### config.mk
export PLATFORM = ihp-sg13g2
export DESIGN_NAME = scsi_port_sm
export DESIGN_NICKNAME = d
export VERILOG_FILES = /design/src/rtl/scsi_port_sm.sv
export SDC_FILE = /design/constraint.sdc
export NUM_CORES = 1
export LEC_CHECK = 0
export BUFFER_PORTS_ARGS = -buffer_cell sg13g2_buf_1
export CAP_MARGIN = 20
export CORE_MARGIN = 20
export CORE_UTILIZATION = 45
export DETAILED_ROUTE_END_ITERATION = 8
export PLACE_DENSITY = 0.79
export SYNTH_ARGS = -nofsm -noshare
export SYNTH_HDL_FRONTEND = slang
export SYNTH_SLANG_ARGS = --single-unit
### constraint.sdc
create_clock -name BCLK -period 1.47 [get_ports BCLK]
set_clock_uncertainty 0.1 [all_clocks]
set_input_delay 0.147 -clock BCLK [delete_from_list [all_inputs] [get_ports BCLK]]
set_output_delay 0.147 -clock BCLK [all_outputs]
set_load 0.05 [all_outputs]
### src/rtl/scsi_port_sm.sv
// SCSI (WD33C93A) 8-bit port controller for the SDMAC replacement.
// Runs CPU register cycles and DMA byte transfers between the SCSI chip and
// the longword FIFO, and hands FIFO count updates to the CPU-side master.
//
//  state       | meaning
//  ------------+-----------------------------------------------------------
//  S_IDLE      | no cycle; arbitration CPU > DMA read > DMA write
//  S_CRD       | CPU read, chip select + read strobe, ACC_CYCLES long
//  S_CRD_LAT   | CPU read, strobe held, LS2CPU low to latch the data
//  S_CWR       | CPU write, chip select + write strobe, ACC_CYCLES long
//  S_CWR_HOLD  | CPU write, strobe released, data held one cycle
//  S_CACK      | CPU acknowledge until the address strobe drops
//  S_DRD       | DMA SCSI->FIFO, DACK + read strobe, ACC_CYCLES long
//  S_DRD_LAT   | DMA SCSI->FIFO, LBYTE_ low latches the byte
//  S_DWR       | DMA FIFO->SCSI, DACK + write strobe, ACC_CYCLES long
//  S_DWR_HOLD  | DMA FIFO->SCSI, strobe released, data held one cycle
//  S_END       | byte pointer advance; longword pointer advance on byte 3
//  S_HSI       | RIFIFO_o until INCFIFO
//  S_HSO       | RDFIFO_o until DECFIFO
module scsi_port_sm #(
    parameter int ACC_CYCLES = 3
) (
    input  logic BCLK,
    input  logic RESET_,
    input  logic CPUREQ,
    input  logic RW,
    input  logic nAS_,
    input  logic DMADIR,
    input  logic DREQ_,
    input  logic FIFOFULL,
    input  logic FIFOEMPTY,
    input  logic BOEQ3,
    input  logic INCFIFO,
    input  logic DECFIFO,
    output logic SCSI_CS_o,
    output logic DACK_o,
    output logic RE_o,
    output logic WE_o,
    output logic S2CPU_o,
    output logic CPU2S_o,
    output logic S2F_o,
    output logic F2S_o,
    output logic LS2CPU,
    output logic LBYTE_,
    output logic INCBO_o,
    output logic INCNI_o,
    output logic INCNO_o,
    output logic RIFIFO_o,
    output logic RDFIFO_o
);

    typedef enum logic [3:0] {
        S_IDLE, S_CRD, S_CRD_LAT, S_CWR, S_CWR_HOLD, S_CACK,
        S_DRD, S_DRD_LAT, S_DWR, S_DWR_HOLD, S_END, S_HSI, S_HSO
    } state_t;

    // Down-counter reload: terminal count 0 ends the strobe phase.
    localparam logic [2:0] CNT_LOAD = 3'(ACC_CYCLES - 1);

    // Output vector bit positions.
    localparam int O_CS    = 14;
    localparam int O_DACK  = 13;
    localparam int O_RE    = 12;
    localparam int O_WE    = 11;
    localparam int O_S2CPU = 10;
    localparam int O_CPU2S = 9;
    localparam int O_S2F   = 8;
    localparam int O_F2S   = 7;
    localparam int O_LS2C  = 6;
    localparam int O_LBYTE = 5;
    localparam int O_INCBO = 4;
    localparam int O_INCNI = 3;
    localparam int O_INCNO = 2;
    localparam int O_RIF   = 1;
    localparam int O_RDF   = 0;

    // Active-low strobes idle high.
    localparam logic [14:0] OUT_IDLE = 15'(1 << O_LS2C) | 15'(1 << O_LBYTE);

    state_t      state_q, state_d;
    logic [2:0]  cnt_q, cnt_d;
    logic        dir_q, dir_d;   // 1 = SCSI to FIFO, captured at cycle start
    logic        boe_q, boe_d;   // BOEQ3 captured on entry to S_END
    logic [14:0] out_q, out_d;

    // State, counter, captured flags and registered outputs.
    always_ff @(posedge BCLK or negedge RESET_) begin
        if (!RESET_) begin
            state_q <= S_IDLE;
            cnt_q   <= '0;
            dir_q   <= 1'b0;
            boe_q   <= 1'b0;
            out_q   <= OUT_IDLE;
        end else begin
            state_q <= state_d;
            cnt_q   <= cnt_d;
            dir_q   <= dir_d;
            boe_q   <= boe_d;
            out_q   <= out_d;
        end
    end

    // Next-state logic; once a cycle starts it ignores DREQ_ and FIFO flags.
    always_comb begin
        state_d = state_q;
        cnt_d   = cnt_q;
        dir_d   = dir_q;
        boe_d   = boe_q;
        unique case (state_q)
            S_IDLE: begin
                if (CPUREQ) begin
                    state_d = RW ? S_CRD : S_CWR;
                    cnt_d   = CNT_LOAD;
                end else if (!DREQ_ && DMADIR && !FIFOFULL) begin
                    state_d = S_DRD;
                    cnt_d   = CNT_LOAD;
                    dir_d   = 1'b1;
                end else if (!DREQ_ && !DMADIR && !FIFOEMPTY) begin
                    state_d = S_DWR;
                    cnt_d   = CNT_LOAD;
                    dir_d   = 1'b0;
                end
            end
            S_CRD: begin
                if (cnt_q == 3'd0) state_d = S_CRD_LAT;
                else               cnt_d   = cnt_q - 3'd1;
            end
            S_CRD_LAT:  state_d = S_CACK;
            S_CWR: begin
                if (cnt_q == 3'd0) state_d = S_CWR_HOLD;
                else               cnt_d   = cnt_q - 3'd1;
            end
            S_CWR_HOLD: state_d = S_CACK;
            S_CACK: begin
                if (!nAS_) state_d = S_IDLE;
            end
            S_DRD: begin
                if (cnt_q == 3'd0) state_d = S_DRD_LAT;
                else               cnt_d   = cnt_q - 3'd1;
            end
            S_DRD_LAT: begin
                state_d = S_END;
                boe_d   = BOEQ3;
            end
            S_DWR: begin
                if (cnt_q == 3'd0) state_d = S_DWR_HOLD;
                else               cnt_d   = cnt_q - 3'd1;
            end
            S_DWR_HOLD: begin
                state_d = S_END;
                boe_d   = BOEQ3;
            end
            S_END: begin
                if (boe_q) state_d = dir_q ? S_HSI : S_HSO;
                else       state_d = S_IDLE;
            end
            S_HSI: begin
                if (INCFIFO) state_d = S_IDLE;
            end
            S_HSO: begin
                if (DECFIFO) state_d = S_IDLE;
            end
            default: state_d = S_IDLE;
        endcase
    end

    // Moore decode of the next state so the registered outputs track state_q.
    always_comb begin
        out_d = OUT_IDLE;
        unique case (state_d)
            S_CRD: begin
                out_d[O_CS] = 1'b1; out_d[O_RE] = 1'b1; out_d[O_S2CPU] = 1'b1;
            end
            S_CRD_LAT: begin
                out_d[O_CS] = 1'b1; out_d[O_RE] = 1'b1; out_d[O_S2CPU] = 1'b1;
                out_d[O_LS2C] = 1'b0;
            end
            S_CWR: begin
                out_d[O_CS] = 1'b1; out_d[O_WE] = 1'b1; out_d[O_CPU2S] = 1'b1;
            end
            S_CWR_HOLD: begin
                out_d[O_CS] = 1'b1; out_d[O_CPU2S] = 1'b1;
            end
            S_CACK: out_d[O_LS2C] = 1'b0;
            S_DRD: begin
                out_d[O_DACK] = 1'b1; out_d[O_RE] = 1'b1; out_d[O_S2F] = 1'b1;
            end
            S_DRD_LAT: begin
                out_d[O_DACK] = 1'b1; out_d[O_RE] = 1'b1; out_d[O_S2F] = 1'b1;
                out_d[O_LBYTE] = 1'b0;
            end
            S_DWR: begin
                out_d[O_DACK] = 1'b1; out_d[O_WE] = 1'b1; out_d[O_F2S] = 1'b1;
            end
            S_DWR_HOLD: begin
                out_d[O_DACK] = 1'b1; out_d[O_F2S] = 1'b1;
            end
            S_END: begin
                out_d[O_INCBO] = 1'b1;
                out_d[O_INCNI] = boe_d & dir_d;
                out_d[O_INCNO] = boe_d & ~dir_d;
            end
            S_HSI: out_d[O_RIF] = 1'b1;
            S_HSO: out_d[O_RDF] = 1'b1;
            default: out_d = OUT_IDLE;
        endcase
    end

    assign SCSI_CS_o = out_q[O_CS];
    assign DACK_o    = out_q[O_DACK];
    assign RE_o      = out_q[O_RE];
    assign WE_o      = out_q[O_WE];
    assign S2CPU_o   = out_q[O_S2CPU];
    assign CPU2S_o   = out_q[O_CPU2S];
    assign S2F_o     = out_q[O_S2F];
    assign F2S_o     = out_q[O_F2S];
    assign LS2CPU    = out_q[O_LS2C];
    assign LBYTE_    = out_q[O_LBYTE];
    assign INCBO_o   = out_q[O_INCBO];
    assign INCNI_o   = out_q[O_INCNI];
    assign INCNO_o   = out_q[O_INCNO];
    assign RIFIFO_o  = out_q[O_RIF];
    assign RDFIFO_o  = out_q[O_RDF];

endmodule

==> results of run 1 <==
## critical path, delay by kind of cell, from the launching register on
| family | cells | cell delay (ps) |
|---|---|---|
| simple gates | 3 | 500 |
| compound gates | 3 | 340 |
| flops | 1 | 230 |
| buf+inv | 1 | 40 |
## layout make-up
cell class	count	area [µm²]	share of cell area
multi-input combinational	89	909	0.369
sequential	24	1180	0.478
timing repair buffer	35	254	0.103
inverter	9	50.8	0.0206
clock buffer	5	72.6	0.0295
## registers in the layout (all words and copies together) (netlist names)
signal,count
state_q,4
out_q,15
dir_q,1
cnt_q,3
boe_q,1
## worst paths after layout
| kind | to | slack, ps |
|---|---|---|
| min reg2reg | cnt_q[2] | 180 |
| min | out_q[2] | 40 |
| max reg2reg | out_q[12] | 130 |
| max | out_q[12] | 130 |
| max in group asynchronous | out_q[14] | 940 |
| min in group asynchronous | out_q[7] | 290 |
## routing by layer
metal   up-vias  global-route usage  part of all wire
Metal1      527                   -                 -
Metal2      455               0.122              0.52
Metal3       15              0.0777              0.46
Metal4        2                   0             0.020
Metal5        -                   0            0.0015
## kinds of logic (layout without fill, tap and decap cells)
group,Yosys count,after routing,synth area share
AO/OA/AOI/OAI,30,30,0.136
multiplexers,3,3,0.0246
buffers and inverters,14,49,0.0567
AND/OR/NAND/NOR,55,55,0.244
XOR/XNOR,1,1,0.00657
flip-flops,24,24,0.532
## power by group
group / switching, µW / total [µW] / internal [µW]
clock: 131 / 256 / 125
sequential: 103 / 1290 / 1180
combinational: 613 / 975 / 362
## cells in the final DEF, fill, tap and decap left out
master	netlist	final
a21o_1	4	4
a21oi_1	10	10
a221oi_1	1	1
a22oi_1	5	5
and2_1	4	4
and2_2	1	1
and3_1	1	1
buf_1	1	35
buf_4	3	5
dfrbpq_1	24	24
inv_1	8	8
inv_2	1	1
mux2_1	3	3
nand2_1	10	10
nand2b_1	6	6
nand2b_2	1	1
nand3_1	3	3
nand3b_1	7	7
nor2_1	7	7
nor2_2	1	1
nor2b_1	4	4
nor3_1	3	3
nor4_2	2	2
o21ai_1	10	10
or2_1	3	3
or3_1	2	2
xnor2_1	1	1
## metrics by stage
step           instances  cell area (µm²)  hold slack (ps)  total power [µW]  setup slack, ps
2_1_floorplan        127             2210              144              2070              303
3_3_place_gp         157             2390              168              2230              180
3_5_place_dp         157             2390              167              2260              154
4_1_cts              162             2460             27.1              2520              141
5_1_grt              162             2460             41.9              2670             9.56
6_report             162             2460             36.5              2520              130
==> flow_metrics.py, run 1 <==
metrics = {
    "run_status": {
        "status": "finished, final reports clean",
    },
    "final_layout": {
        "fillCellCount": 263,
        "num_antenna_cells": 0,
        "post-route-util": 0.551,
        "num-nets-final": 176,
        "syn2layout_area_growth_pct": 11.4,
        "drive_gt1_frac": 0.0679,
    },
    "route": {
        "dr_total_vias": 999,
        "drtIter0Drc": 82,
        "vias_per_cell": 6.17,
        "route.metal3.wl_um": 1810,
        "dr_wl_metal4_um": 77,
        "drt-total-wl_um": 3910,
        "ant_nets": 0,
        "dr.pass1.iters": 4,
        "wirelength_metal2_um": 2010,
        "wl_per_cell_um": 24.1,
        "drcViolationCount": 0,
    },
    "clock_tree": {
        "clkTransAtPathRegs_ps": 40,
        "root_buffer": "buf_4",
        "tritoncts": "built",
        "ctsLongestPathBuffers": 2,
        "ctsHoldBuffers": 0,
        "clkLatencyLatePin_ps": 190,
        "cts_buffers": 5,
        "cts_setup_buffers": 0,
        "cts_sinks": 24,
        "cts-resized-gates": 0,
        "cts_htree_levels": 2,
    },
    "synthesis": {
        "synth.cell_area_um2": 2210,
        "yosysWarnings": 1,
        "synthFlopType": "dfrbpq_1",
        "avgSynthCellArea_um2": 17.4,
        "yosysMostFrequentCell": "dfrbpq_1",
        "syn_nets": 139,
        "ys_seq_area_frac": 0.532,
        "synth_top_cell_area_share": 0.532,
        "syn_inst": 127,
        "synth_area_leaders": "dfrbpq_1, a21oi_1, o21ai_1",
        "ys_types": 28,
        "yosysTopAreaCell": "dfrbpq_1",
        "synth_common_cells": "dfrbpq_1, a21oi_1, nand2_1, o21ai_1, inv_1",
        "synth_seq_cells": 24,
    },
    "min_path": {
        "min_from": "BOEQ3",
        "min_path_cells": 3,
        "min_path_type": "in2reg",
    },
    "global_route": {
        "grtUsageTotal": 0.0486,
        "grt-ovfl-total": 0,
        "antenna_found_initial": 0,
        "first_global_vias": 1006,
        "grt_max_degree": 9,
        "grt_pass1_wl_um": 6460,
    },
    "job": {
        "maxCapViolCount": 0,
    },
    "sta": {
        "fin_crit_sh": 0.911,
        "slew_violations": 0,
        "finalSetupTns_ps": 0,
        "rsz0062_at_grt": "false",
        "fmax_mhz": 747,
        "setup_violations": 0,
        "hold_viol": 0,
        "min_period_ps": 1340,
        "slew_headroom": 0.889,
        "tightestPinTransition_ps": 278,
        "drv_fanout": 0,
    },
    "setup_path": {
        "arrival_ps": 1310,
        "regToRegStartpoint": "cnt_q[0]",
        "crit_fanout": 8,
        "crit_type": "reg2reg",
        "timing.critical_path.from": "cnt_q[0]",
        "reg2reg_depth": 7,
        "start_kind": "register",
        "crit_path_end_kind": "register",
        "critPathSlowestCell": "or3_1",
        "crit_chain": "or3_1 -> a21o_1 -> a21oi_1 -> and2_2 -> inv_2 -> o21ai_1 -> nand2b_1",
        "cp_data_required_time_ps": 1440,
        "max_stage_delay_ps": 260,
    },
    "die": {
        "fp-row-count": 17,
        "tap-cell-count": 0,
        "die-area_um2": 12100,
        "core_area_um2": 4470,
        "start_util": 0.494,
        "dieHeight_um": 110,
        "pin_count": 27,
        "die_w_um": 110,
    },
    "power": {
        "leakagePower_uw": 0.134,
        "p_per_area_nw_per_um2": 1020,
        "ir_drop_mv": 5.16,
    },
    "place": {
        "place.gp.congestion": 0.508,
        "dpl.hpwl_um": 3170,
        "portBuffers": 26,
    },
}
Note: power is estimated with default switching activity, not from simulation.
==> run 2, diff against run 1 <==
ABC_AREA = 1   (was unset)
CAP_MARGIN = 40   (was 20)
==> run 2 against run 1 <==
Against the previous run:
- synthesized area about the same
- sequential power hardly changed
- cell area up 2.6%
- cell count increased by 17%
- synthesized cell count grew 20%
- non-clock buffer count down 3
- critical path depth increased by 4
- power is 0.16% lower
- clock power about the same
- first-iteration DRC count is 2.4% lower
- sequential share of layout area fell by 1.1 points
- critical path type unchanged
- largest power group unchanged
==> flow_metrics.py, run 2 <==
metrics = {
    "run_status": {
        "status": "finished, final reports clean",
    },
    "setup_path": {
        "start_kind": "register",
        "critPathSlowestCell": "dfrbpq_1",
        "crit_type": "reg2reg",
        "arrival_ps": 1300,
        "crit_path_end_kind": "register",
        "cp_data_required_time_ps": 1450,
        "path_delay_family": "simple AND/OR/NAND/NOR gates",
        "max_stage_delay_ps": 260,
        "critical_path_buf_inv_count": 5,
        "crit_chain": "inv_2 -> nand2_1 -> inv_1 -> a21oi_2 -> inv_1 -> nor2_1 -> nand2_1 -> nor2_2 -> nand3_1 -> buf_1 -> inv_1",
        "path_common_cell": "inv_1",
        "crit_fanout": 6,
    },
    "final_layout": {
        "top_regs": "out_q: 15 flops, state_q: 4 flops, cnt_q: 3 flops",
        "fillCellCount": 260,
        "drive_gt1_frac": 0.121,
        "regMostFlops": "out_q",
        "multi_input_area_um2": 862,
        "regArea_um2": 1180,
        "num_antenna_cells": 0,
        "largest_register_ffs": 15,
        "syn2layout_area_growth_pct": 14.4,
        "final-instance-count-excl-fill": 190,
        "final_cell_mix": "buf_1, inv_1, nand2_1",
        "num-nets-final": 204,
        "post-route-util": 0.565,
        "layout_commonest_cell": "buf_1",
    },
    "route": {
        "dr_total_vias": 1045,
        "drt-total-wl_um": 3840,
        "drtIter0Drc": 80,
        "drcViolationCount": 0,
        "dr.pass1.iters": 4,
        "wl_per_cell_um": 20.2,
        "vias_per_cell": 5.50,
        "ant_nets": 0,
    },
    "synthesis": {
        "synthFlopType": "dfrbpq_1",
        "synth.cell_area_um2": 2210,
        "yosysWarnings": 1,
        "synth_top_cell_area_share": 0.532,
        "ys_seq_area_frac": 0.532,
        "ys_types": 21,
        "synth_seq_cells": 24,
        "avgSynthCellArea_um2": 14.4,
        "synth_common_cells": "inv_1, nand2_1, dfrbpq_1",
        "syn_nets": 165,
        "syn_inst": 153,
        "synth_area_leaders": "dfrbpq_1, nand2_1, inv_1",
        "yosysTopAreaCell": "dfrbpq_1",
    },
    "place": {
        "portBuffers": 26,
        "dpl.hpwl_um": 3140,
        "placed_cells": 182,
        "post-place-ws_ps": 145,
        "place.gp.congestion": 0.536,
    },
    "sta": {
        "drv_fanout": 0,
        "layout_setup_ws_ps": 143,
        "fin_crit_sh": 0.903,
        "slew_violations": 0,
        "min_period_ps": 1330,
        "tightestPinTransition_ps": 228,
        "hold_viol": 0,
        "slew_headroom": 0.909,
        "setup_violations": 0,
        "finalSetupTns_ps": 0,
        "fmax_mhz": 754,
    },
    "die": {
        "die-area_um2": 12100,
        "core_area_um2": 4470,
        "dieHeight_um": 110,
        "tap-cell-count": 0,
        "pin_count": 27,
        "die_w_um": 110,
        "fp-row-count": 17,
        "start_util": 0.494,
    },
    "clock_tree": {
        "root_buffer": "buf_4",
        "ctsHoldBuffers": 0,
        "cts_buffers": 5,
        "clkTransAtPathRegs_ps": 50,
        "tritoncts": "built",
        "cts_htree_levels": 2,
        "clkLatencyLatePin_ps": 190,
        "cts_sinks": 24,
        "ctsLongestPathBuffers": 2,
    },
    "global_route": {
        "grt_pass1_wl_um": 6310,
        "antenna_found_initial": 0,
        "grt_max_degree": 9,
        "grtUsageTotal": 0.0464,
        "first_global_vias": 1037,
        "grt-ovfl-total": 0,
    },
    "power": {
        "ir_drop_mv": 9.03,
        "p_per_area_nw_per_um2": 995,
        "leakagePower_uw": 0.132,
        "p_total_uw": 2510,
    },
    "job": {
        "maxCapViolCount": 0,
    },
    "min_path": {
        "min_path_type": "in2reg",
    },
}
-- run 2: cell count changes after synthesis, sizes merged, moves of 6 or more --
cell,before,now
nand2,10,31
a21oi,10,4
inv,9,32
nor2,8,20
-- run 2: worst register-to-register path, stage by stage, from the launching register on --
cell	delay, ps
dfrbpq_1	260
inv_2	60
nand2_1	50
inv_1	50
a21oi_2	80
inv_1	90
nor2_1	70
nand2_1	70
nor2_2	120
nand3_1	140
buf_1	100
inv_1	20
-- run 2: worst paths after layout --
check,from,endpoint,cells after the start,slack (ps)
worst min register to register,cnt_q[2],cnt_q[2],1,200
worst min-delay path,BOEQ3,out_q[2],3,40
min in group asynchronous,RESET_,out_q[8],1,150
worst max-delay path,state_q[1],out_q[7],11,140
worst max register to register,state_q[1],out_q[7],11,140
max in group asynchronous,RESET_,out_q[7],2,830
-- run 2: cell families after synthesis --
| group | synth area share |
|---|---|
| buffers and inverters | 0.0813 |
| DFF | 0.532 |
| AOI/OAI and AO/OA | 0.0600 |
| and+or+nand+nor | 0.326 |
-- run 2: area by class of cell --
| class | instances | area share |
|---|---|---|
| timing repair buffer | 32 | 0.0920 |
| multi-input combinational | 97 | 0.341 |
| clock buffer | 5 | 0.0287 |
| sequential | 24 | 0.467 |
| inverter | 32 | 0.0711 |
-- run 2: stage by stage --
stage / hold WS [ps] / instance area, µm²
after floorplan: 144 / 2210
after global placement: 182 / 2420
after detailed placement: 186 / 2420
after CTS: 32.2 / 2490
after global routing: 37.5 / 2530
final: 35.9 / 2530
-- run 2: per-layer routing --
layer | routed length, µm | global-route usage
Metal5 | 0 | 0
Metal4 | 119 | 0.00236
Metal3 | 1750 | 0.0756
Metal2 | 1970 | 0.112
-- run 2: repair_timing --
| item | CTS | global route |
|---|---|---|
| gates resized for setup | 0 | 4 |
| setup buffers | 0 | 3 |
| endpoints found under the hold margin | 0 | 0 |
| endpoints found under the setup margin | 0 | 4 |
-- run 2: power by group --
group          internal [µW]  total [µW]  switching (µW)
clock network            125         257             132
logic                    309         967             658
registers               1210        1290            80.3
